`config.mk`:
```
export PLATFORM = asap7
export DESIGN_NAME = led_blink_bank_flat
export DESIGN_NICKNAME = d
export VERILOG_FILES = /design/src/rtl/led_blink_pkg.sv /design/src/rtl/led_blink_bank_if.sv /design/src/rtl/led_blink_chan.sv /design/src/rtl/led_blink_bank.sv /design/src/flat_wrapper.sv
export SDC_FILE = /design/constraint.sdc
export NUM_CORES = 2
export LEC_CHECK = 0
export ABC_AREA = 1
export BUFFER_PORTS_ARGS = -buffer_cell BUFx2_ASAP7_75t_R
export CORE_MARGIN = 1.5
export CORE_UTILIZATION = 60
export CORNER = TC
export CTS_CLUSTER_DIAMETER = 50
export DETAILED_ROUTE_END_ITERATION = 8
export PLACE_DENSITY = 0.83
export SETUP_SLACK_MARGIN = 5.0
export SLEW_MARGIN = 20
export SYNTH_ARGS = -nofsm -noshare
export SYNTH_HDL_FRONTEND = slang
export SYNTH_SLANG_ARGS = --single-unit
```
`constraint.sdc`:
```
# times in ps, capacitances in fF
create_clock -name clk -period 11490 [get_ports clk]
set_clock_uncertainty 10 [all_clocks]
set_input_delay 1723.5 -clock clk [delete_from_list [all_inputs] [get_ports clk]]
set_output_delay 1723.5 -clock clk [all_outputs]
set_load 1 [all_outputs]
```
`src/rtl/led_blink_pkg.sv`:
```
// rtl/led_blink_pkg.sv - shared register map, mode encodings and reset helpers for the LED blink bank
package led_blink_pkg;

    localparam logic [1:0] SEL_CTRL   = 2'd0;
    localparam logic [1:0] SEL_PERIOD = 2'd1;
    localparam logic [1:0] SEL_DUTY   = 2'd2;
    localparam logic [1:0] SEL_COUNT  = 2'd3;

    localparam int CTRL_EN_BIT   = 0;
    localparam int CTRL_MODE_BIT = 1;

    typedef enum logic {
        MODE_TOGGLE = 1'b0,
        MODE_PWM    = 1'b1
    } mode_e;

    // Channel i boots at twice the half-period of channel i-1.
    function automatic logic [31:0] rst_period(input logic [31:0] def, input int idx);
        return def << idx;
    endfunction

endpackage

```
`src/rtl/led_blink_bank_if.sv`:
```
// rtl/led_blink_bank_if.sv - register bus for the LED blink bank
interface led_blink_bank_if #(
    parameter int AW = 5
) ();

    logic [AW-1:0] addr;
    logic [31:0]   din;
    logic [31:0]   dout;
    logic          wren;
    logic          rden;

    modport master (
        output addr,
        output din,
        output wren,
        output rden,
        input  dout
    );

    modport slave (
        input  addr,
        input  din,
        input  wren,
        input  rden,
        output dout
    );

endinterface

```
`src/rtl/led_blink_chan.sv`:
```
// rtl/led_blink_chan.sv - one blink/PWM channel: control, shadowed period/duty, counter and LED flop
module led_blink_chan
    import led_blink_pkg::*;
#(
    parameter int            CW         = 32,
    parameter logic [CW-1:0] RST_PERIOD = '0
) (
    input  logic          clk,
    input  logic          reset,
    input  logic          tick,
    input  logic          wr,
    input  logic [1:0]    sel,
    input  logic [CW-1:0] din,
    output logic          en,
    output logic          mode,
    output logic [CW-1:0] per_sh,
    output logic [CW-1:0] duty_sh,
    output logic [CW-1:0] cnt,
    output logic          led
);

    localparam logic [CW-1:0] RST_DUTY = RST_PERIOD >> 1;

    logic          en_q, en_d;
    mode_e         mode_q, mode_d;
    logic [CW-1:0] per_sh_q, per_sh_d;
    logic [CW-1:0] per_q, per_d;
    logic [CW-1:0] duty_sh_q, duty_sh_d;
    logic [CW-1:0] duty_q, duty_d;
    logic [CW-1:0] cnt_q, cnt_d;
    logic          led_q, led_d;

    logic ctrl_wr, per_wr, duty_wr, cnt_wr;
    logic mode_chg, running, wrap, clear;

    always_comb begin
        ctrl_wr = wr && (sel == SEL_CTRL);
        per_wr  = wr && (sel == SEL_PERIOD);
        duty_wr = wr && (sel == SEL_DUTY);
        cnt_wr  = wr && (sel == SEL_COUNT);

        en_d      = ctrl_wr ? din[CTRL_EN_BIT] : en_q;
        mode_d    = ctrl_wr ? mode_e'(din[CTRL_MODE_BIT]) : mode_q;
        mode_chg  = ctrl_wr && (mode_d != mode_q);
        per_sh_d  = per_wr  ? din : per_sh_q;
        duty_sh_d = duty_wr ? din : duty_sh_q;

        // A zero active period parks the channel exactly like en=0.
        running = en_q && (per_q != '0);
        wrap    = tick && running && !cnt_wr && (cnt_q == per_q - CW'(1));
        clear   = !en_d || mode_chg || !running;

        per_d  = per_q;
        duty_d = duty_q;
        if (!running || wrap) begin
            per_d  = per_sh_d;
            duty_d = duty_sh_d;
        end

        cnt_d = cnt_q;
        if (clear || cnt_wr || wrap) begin
            cnt_d = '0;
        end else if (tick) begin
            cnt_d = cnt_q + CW'(1);
        end

        led_d = led_q;
        if (clear) begin
            led_d = 1'b0;
        end else if (mode_q == MODE_PWM) begin
            led_d = (cnt_q < duty_q);
        end else if (wrap) begin
            led_d = !led_q;
        end
    end

    always_ff @(posedge clk or posedge reset) begin
        if (reset) begin
            en_q      <= 1'b1;
            mode_q    <= MODE_TOGGLE;
            per_sh_q  <= RST_PERIOD;
            per_q     <= RST_PERIOD;
            duty_sh_q <= RST_DUTY;
            duty_q    <= RST_DUTY;
            cnt_q     <= '0;
            led_q     <= 1'b0;
        end else begin
            en_q      <= en_d;
            mode_q    <= mode_d;
            per_sh_q  <= per_sh_d;
            per_q     <= per_d;
            duty_sh_q <= duty_sh_d;
            duty_q    <= duty_d;
            cnt_q     <= cnt_d;
            led_q     <= led_d;
        end
    end

    assign en      = en_q;
    assign mode    = (mode_q == MODE_PWM);
    assign per_sh  = per_sh_q;
    assign duty_sh = duty_sh_q;
    assign cnt     = cnt_q;
    assign led     = led_q;

endmodule

```
`src/rtl/led_blink_bank.sv`:
```
// rtl/led_blink_bank.sv - bank of NCH blink/PWM LED channels with shared prescaler and register bus
module led_blink_bank
    import led_blink_pkg::*;
#(
    parameter int          NCH        = 8,
    parameter int          CW         = 32,
    parameter int          PRESCALE   = 1,
    parameter logic [31:0] DEF_PERIOD = 32'h005F5E10
) (
    input  logic              clk,
    input  logic              reset,
    led_blink_bank_if.slave   bus,
    output logic [NCH-1:0]    led
);

    localparam int PW = (PRESCALE > 1) ? $clog2(PRESCALE) : 1;

    logic [PW-1:0] pre_q, pre_d;
    logic          tick;
    logic [31:0]   dout_q, dout_d;
    logic [31:0]   addr_w;
    int            ch_idx;
    logic [1:0]    sel;
    logic [NCH-1:0] wr;

    logic [NCH-1:0] en_v;
    logic [NCH-1:0] mode_v;
    logic [CW-1:0]  psh_v [NCH];
    logic [CW-1:0]  dsh_v [NCH];
    logic [CW-1:0]  cnt_v [NCH];

    // Bits of din above CW only matter for reduced-width builds.
    logic unused_din;
    assign unused_din = ^bus.din;

    always_comb begin
        tick  = (pre_q == PW'(PRESCALE - 1));
        pre_d = tick ? '0 : pre_q + PW'(1);
    end

    always_comb begin
        addr_w = 32'(bus.addr);
        ch_idx = int'(addr_w >> 2);
        sel    = bus.addr[1:0];
        for (int i = 0; i < NCH; i++) begin
            wr[i] = bus.wren && (ch_idx == i);
        end
    end

    // Read data comes from the registered channel state, so a same-cycle write is not visible yet.
    always_comb begin
        dout_d = '0;
        if (bus.rden) begin
            for (int i = 0; i < NCH; i++) begin
                if (ch_idx == i) begin
                    case (sel)
                        SEL_CTRL:   dout_d = {30'b0, mode_v[i], en_v[i]};
                        SEL_PERIOD: dout_d = 32'(psh_v[i]);
                        SEL_DUTY:   dout_d = 32'(dsh_v[i]);
                        default:    dout_d = 32'(cnt_v[i]);
                    endcase
                end
            end
        end
    end

    always_ff @(posedge clk or posedge reset) begin
        if (reset) begin
            pre_q  <= '0;
            dout_q <= '0;
        end else begin
            pre_q  <= pre_d;
            dout_q <= dout_d;
        end
    end

    assign bus.dout = dout_q;

    for (genvar g = 0; g < NCH; g++) begin : g_chan
        localparam logic [31:0] RP = rst_period(DEF_PERIOD, g);

        led_blink_chan #(
            .CW         (CW),
            .RST_PERIOD (RP[CW-1:0])
        ) u_chan (
            .clk     (clk),
            .reset   (reset),
            .tick    (tick),
            .wr      (wr[g]),
            .sel     (sel),
            .din     (bus.din[CW-1:0]),
            .en      (en_v[g]),
            .mode    (mode_v[g]),
            .per_sh  (psh_v[g]),
            .duty_sh (dsh_v[g]),
            .cnt     (cnt_v[g]),
            .led     (led[g])
        );
    end

endmodule

```
`src/flat_wrapper.sv`:
```
// flat-port wrapper written by rule: the top's interface ports become plain ports
module led_blink_bank_flat import led_blink_pkg::*;
#(
    parameter int          NCH        = 8,
    parameter int          CW         = 32,
    parameter int          PRESCALE   = 1,
    parameter logic [31:0] DEF_PERIOD = 32'h005F5E10
)
  (clk, reset, led, bus_addr, bus_din, bus_wren, bus_rden, bus_dout);
  led_blink_bank_if #(.AW(4)) bus_i ();
  input  logic clk;
  input  logic reset;
  output logic [NCH-1:0] led;
  input wire logic [$bits(bus_i.addr)-1:0] bus_addr;
  input wire logic [$bits(bus_i.din)-1:0] bus_din;
  input wire logic [$bits(bus_i.wren)-1:0] bus_wren;
  input wire logic [$bits(bus_i.rden)-1:0] bus_rden;
  output wire logic [$bits(bus_i.dout)-1:0] bus_dout;
  assign bus_i.addr = bus_addr;
  assign bus_i.din = bus_din;
  assign bus_i.wren = bus_wren;
  assign bus_i.rden = bus_rden;
  assign bus_dout = bus_i.dout;
  led_blink_bank #(.NCH(NCH), .CW(CW), .PRESCALE(PRESCALE), .DEF_PERIOD(DEF_PERIOD)) u_core (.clk(clk), .reset(reset), .bus(bus_i), .led(led));
endmodule
```
-- Word-level counts from Yosys, hierarchy flattened
Cells that the tools add are included.
- reductions and logical operators: 94
- bitwise operators: 1
- order comparisons: 4
- muxes and demuxes: 58
- eq/ne operators: 26
- add/subtract/negate cells: 13
- operator list (cell ; count):
    32-bit two-way mux ; 29
    32-bit one-hot mux with 3 select lines ; 4
    32-bit by 1-bit adder with 32-bit output, second input constant ; 8
    32-bit equality test ; 4
    32-bit less-than comparator ; 4
    32-bit nonzero test ; 4
    32-bit by 1-bit subtractor with 32-bit output, second input constant ; 4
    1-bit logical AND ; 44
    32-bit by 27-bit equality test with 1-bit output, second input constant ; 1
    32-bit by 28-bit equality test with 1-bit output, second input constant ; 1
    32-bit by 29-bit equality test with 1-bit output, second input constant ; 1
    32-bit by 30-bit equality test with 1-bit output, second input constant ; 1
    32-bit logical NOT ; 1
    1-bit two-way mux ; 25
    1-bit logical NOT ; 20
    1-bit logical OR ; 20
    2-bit != test, second input constant ; 8
    3-bit nonzero test ; 4
    2-bit equality test, second input constant ; 4
    2-bit by 1-bit equality test with 1-bit output, second input constant ; 2
    1-bit != test ; 4
    2-bit logical NOT ; 1
    1-bit adder, second input constant ; 1
    1-bit NOT ; 1
- register bits after elaboration: 817
- logic and storage cells: 238
- input bits: 40

-- Longest topological paths before layout
- word-level depth: 11
- mapped depth: 17

-- Modules after synthesis
A second synthesis with hierarchy kept.
- cells, all modules: 10613
- area total of the unflattened synthesis: 1346.259 um2
- modules (own cells, without submodules) (module ; cells an instance ; sequential area each (um2) ; times used ; area an instance (um2)):
    led_blink_chan ; 1222 ; 61.790 ; 8 ; 156.837
    led_blink_bank ; 837 ; 12.131 ; 1 ; 91.562

-- Worst setup path before layout
No wires, ideal clock.
- path type: input port to flip-flop
- start point: input port bus_addr[0]
- end point: register u_core.g_chan[2].u_chan.duty_q[0]
- data arrival time: 2027.5 ps
- stages: 14
- required time: 11456.1 ps
- path slack: 9428.6 ps
- buffers on the path: 3
- path through: BUFx2 AND2x2 INVx1 OAI22x1 NOR2x1 NAND3x1 NOR2x1 NAND3x1 NOR2x1 NAND2x1 BUFx3 BUFx6f NAND3x1 OAI21x1
- word-level cells in the longest chain between the ends: 6
- ends and longest elaborated chain (what ; line ; source):
    from (decl) ; flat_wrapper.sv:14 ; input wire logic [$bits(bus_i.addr)-1:0] bus_addr;
    2-bit equality test ; led_blink_chan.sv:40 ; cnt_wr = wr && (sel == SEL_COUNT);
    1-bit logical AND ; led_blink_chan.sv:40 ;
    1-bit logical NOT ; led_blink_chan.sv:50 ; wrap = tick && running && !cnt_wr && (cnt_q == per_q - CW'(1));
    1-bit logical AND (2 in a row) ; led_blink_chan.sv:50 ;
    1-bit logical OR ; led_blink_chan.sv:55 ; if (!running || wrap) begin
    to (signal assigned) ; led_blink_chan.sv:93 ; duty_q <= duty_d;
    to (decl) ; led_blink_chan.sv:29 ; logic [CW-1:0] duty_q, duty_d;
Several ways; a longest one is shown, not always the timed one.
A chain may end at the register's enable or synchronous reset.

-- Worst setup path after layout
- start point: input port bus_addr[0]
- end point: register u_core.g_chan[3].u_chan.per_q[3]
- word-level cells in the longest chain between the ends: 6
- ends and longest elaborated chain (what ; line ; source):
    2-bit equality test ; led_blink_chan.sv:40 ;
    1-bit logical AND ; led_blink_chan.sv:40 ;
    1-bit logical NOT ; led_blink_chan.sv:50 ;
    1-bit logical AND (2 in a row) ; led_blink_chan.sv:50 ;
    1-bit logical OR ; led_blink_chan.sv:55 ;
    to (signal assigned) ; led_blink_chan.sv:91 ; per_q <= per_d;
    to (decl) ; led_blink_chan.sv:27 ; logic [CW-1:0] per_q, per_d;
Several ways; a longest one is shown, not always the timed one.

==> impl_summary.log <==
INFO  metric whs_endpoint = u_core.g_chan[4].u_chan.cnt[0]$_DFF_PP0_
INFO  metric cts_buffers = 47
INFO  metric worst_hold_margin = 44.8 ps
INFO  metric coreArea = 0.00128 mm2
INFO  metric hold_path.class = reg2reg
INFO  metric synthesis.area_per_instance = 0.136 um2
INFO  metric pin_count_of_the_biggest_net_entering_global_routing = 92
INFO  metric pin_count = 80
INFO  metric post_synth_num_cell_types = 42
INFO  metric routed_wl = 17900 um
INFO  metric detail_route.drc_violations = 0
INFO  metric r2r_setup_slack = 10771 ps
INFO  metric final_antenna_net_count = 0
INFO  metric ys_warn_count = 1
INFO  metric io_buffer_count = 79
INFO  metric rsz_0062_raised_after_global_routing = false
INFO  metric relative_slew_slack = 21.0%
INFO  metric worstSkewPairLatency = 112 ps
INFO  metric hp-start = u_core.g_chan[4].u_chan.cnt[0]$_DFF_PP0_
INFO  metric htree_levels = 2
INFO  metric crit_family = buffers and inverters
INFO  metric worstMarginPinSlew = 253 ps
INFO  metric worstPathRequired = 11563 ps
INFO  metric avgViaCountPerCell = 7.68
INFO  metric wl_per_cell = 2.62 um
INFO  metric leading_cell_type_in_the_layout_fill_and_taps_excluded = INVx1
INFO  metric period_needed = 2237 ps
INFO  metric netlist_instances = 5711
INFO  metric layout.cells.non_filler = 6827
INFO  metric share_of_final_layout_standard_cells_stronger_than_drive_strength_1 = 15.1%
INFO  metric max-vdd-ir-drop = 0.000219 V
INFO  metric power_leakage = 545 nW
INFO  metric yosys.area.top_type_share = 39.9%
INFO  metric hold_path_depth = 0
INFO  metric worstPathMaxFanout = 48
INFO  metric finalCritPeriodShare = 19.5%
INFO  metric p_total = 0.303 mW
INFO  metric vias = 52455
INFO  metric routed-wl-m3 = 8930 um
INFO  metric syn-cell-area = 774 um2
INFO  metric fill_cells = 6271
INFO  metric r2r_cells = 13
INFO  metric initial_cell_density_of_the_core = 60.5%
INFO  metric crit_path_cell_trace = BUFx2 > AND2x2 > INVx3 > BUFx3 > OAI21x1 > NOR2x1 > NAND2x1 > NOR3x1 > NAND3x1 > NOR3x1 > NAND2x1 > OA21x2 > BUFx3 > BUFx16f > BUFx16f > NAND2x1 > NAND2x1
INFO  metric dpl.cell_count = 6733
INFO  metric floorplan.die_area = 0.00152 mm2
INFO  metric routability_cong = 0.623
INFO  metric via_count_of_the_first_global_routing_pass = 45910
INFO  metric wire_length_of_the_first_global_routing_pass = 26400 um
INFO  metric critical_path.startpoint_type = primary input
INFO  metric seqCellArea = 309 um2
INFO  metric worstPathArrival = 2309 ps
INFO  metric critPathKind = in2reg
INFO  metric gr-total-overflow = 0
INFO  metric power_density_over_the_cells = 365 mW/mm2
INFO  metric synth.area.top_cells = DFFASRHQNx1, NOR2x1, NAND2x1, XOR2x2, INVx1
INFO  metric groute.usage.overall = 13.8%
INFO  metric cts.reportedPaths.clkPinSlew = 16 ps
INFO  metric multi_input_comb_area = 402 um2
INFO  metric route.m4.wl = 2790 um
INFO  metric wirelength_m2 = 5410 um
INFO  metric tritoncts = done
INFO  metric worst_path_most_repeated_cell = NAND2x1
INFO  metric fin_setup_tns = 0 ps
INFO  metric timing_hold_violations_final = 0
INFO  metric clock_path_buffers = 3
INFO  metric end_kind = flip-flop
INFO  metric drt-initial-drc-count = 1474
INFO  metric commonest_cells_after_routing_fill_and_taps_aside = INVx1, DFFASRHQNx1, TIEHIx1
INFO  metric drt_first_pass_iters = 4
INFO  metric reg2reg_to = u_core.g_chan[2].u_chan.cnt[7]$_DFF_PP0_
INFO  metric synth.yosys.seq_area_share = 39.9%
INFO  metric number_of_register_bits_inferred_by_synthesis = 816
INFO  metric number_of_max_slew_violations_in_the_final_report = 0
INFO  metric area_delta_synth_final = 7.19%
INFO  metric timing.rr.start = u_core.g_chan[2].u_chan.per_q[0]$_DFFE_PP0P_
INFO  metric run_status = finished, final reports clean
INFO  metric clockRootBuffer = BUFx8
INFO  metric timing.fmax = 0.447 GHz
INFO  metric clock_sinks = 816
INFO  metric drv_cap = 0
INFO  metric total_half_perimeter_wirelength_after_legalization_and_detailed_placement = 13400 um
INFO  metric fp.dieH = 38.9 um
INFO  metric placementRows = 132
INFO  metric diodes = 0
INFO  metric crit_buf_inv = 6
INFO  metric yosysTopAreaCell = DFFASRHQNx1
INFO  metric num-nets-final = 6497
INFO  metric dieWidth = 38.9 um
INFO  metric post_cts_hold_buffer_count = 0
INFO  metric post_cts_resized = 0
INFO  metric worst_path_largest_cell_delay = 86 ps
INFO  metric number_of_setup_violations_in_the_final_report = 0
INFO  metric cts_setup_buffers = 0
INFO  metric critical_path.slowest_cell = BUFx3
per-layer routing:
metal	vias to the layer above	track usage [%]	part of all wire, %
M1	18738	-	-
M2	29048	31.4	30
M3	4302	28.6	50
M4	337	4.07	16
M5	28	3.42	3.8
M6	2	0	0.21
M7	-	0	0.011
cells by family (layout without fill, tap and decap cells):
logic type	Yosys count	count (layout)	share of synthesized area (%)
other	1	816	0.00565
flip-flops	816	816	39.9
adder cells (fa/ha/maj)	18	18	0.305
AND/OR/NAND/NOR	2137	2137	27.0
XOR/XNOR	409	409	8.48
buffers and inverters	1190	1160	8.19
AO/OA/AOI/OAI	1140	1140	16.1
area by class of cell:
| class | instances | share of cell area [%] |
|---|---|---|
| timing repair buffer | 134 | 1.47 |
| multi-input combinational | 3704 | 48.4 |
| inverter | 938 | 4.97 |
| tap | 331 | 1.16 |
| clock inverter | 26 | 0.427 |
| tie | 816 | 4.30 |
| sequential | 816 | 37.3 |
| clock buffer | 62 | 2.03 |
per-stage QoR:
step,utilization (%),area (um2),worst slack [ps]
6_report,64.9,830,9253
5_1_grt,64.9,830,9249
4_1_cts,64.7,828,9252
3_5_place_dp,63.1,808,9132
3_3_place_gp,63.1,807,9145
2_1_floorplan,-,810,6330
state kept, by name (all words and copies together) (netlist names):
register	flops
u_core.g_chan.u_chan.cnt	256
u_core.g_chan.u_chan.duty_q	128
u_core.g_chan.u_chan.duty_sh	128
u_core.g_chan.u_chan.per_q	128
u_core.g_chan.u_chan.per_sh	128
u_core.bus.dout	32
u_core.g_chan.u_chan.led	8
u_core.g_chan.u_chan.en	4
u_core.g_chan.u_chan.mode	4
worst reg2reg max path: stages (launching register included):
cell         delay [ps]
DFFASRHQNx1          79
NAND2x2              34
NOR2x2               37
NAND2x2              40
NOR2x2               30
NAND3x1              39
OAI21x1              26
INVx3                71
BUFx3                97
AND3x1               90
INVx1                18
AOI21x1              51
BUFx6f               39
AND3x1               31
worst max path at each step:
stage / startpoint / to / slack [ps] / cells past startpoint
6_report: bus_addr[0] / u_core.g_chan[3].u_chan.per_q[3]$_DFFE_PP0P_ / 9253 / 17
5_1_grt: bus_addr[0] / u_core.g_chan[3].u_chan.per_q[3]$_DFFE_PP0P_ / 9249 / 17
4_1_cts: bus_addr[0] / u_core.g_chan[3].u_chan.duty_q[13]$_DFFE_PP1P_ / 9252 / 15
3_5_place_dp: bus_addr[0] / u_core.g_chan[3].u_chan.duty_q[13]$_DFFE_PP1P_ / 9132 / 15
3_3_place_gp: bus_addr[0] / u_core.g_chan[3].u_chan.per_q[4]$_DFFE_PP0P_ / 9145 / 15
2_1_floorplan: reset / u_core.g_chan[0].u_chan.duty_q[10]$_DFFE_PP1P_ / 6330 / 1
power by group:
group	switching, mW	internal [mW]	total, mW	leakage [nW]
logic	0.0737	0.0522	0.126	380
clock network	0.0319	0.0321	0.0640	29.4
registers	0.0192	0.0932	0.112	135
total	0.125	0.178	0.303	545
synth_stat cells (all sizes together):
master and number:
MAJ 18, OAI21 239, AO31 1, INV 938
OA211 15, NAND3 178, AO32 2, AND3 196
OA22 30, AND5 16, NOR2 811, AO22 65
OR5 11, AND2 84, TIEHI 1, AOI21 152
BUF 252, OR2 10, OR3 71, XNOR2 85
AO21 413, OAI22 51, NAND2 658, OR4 14
DFFASRHQN 816, AO221 7, AOI211 7, OA21 112
AOI221 2, AOI22 44, AND4 53, NOR3 35
XOR2 324
Power figures use the tool's default switching activity.
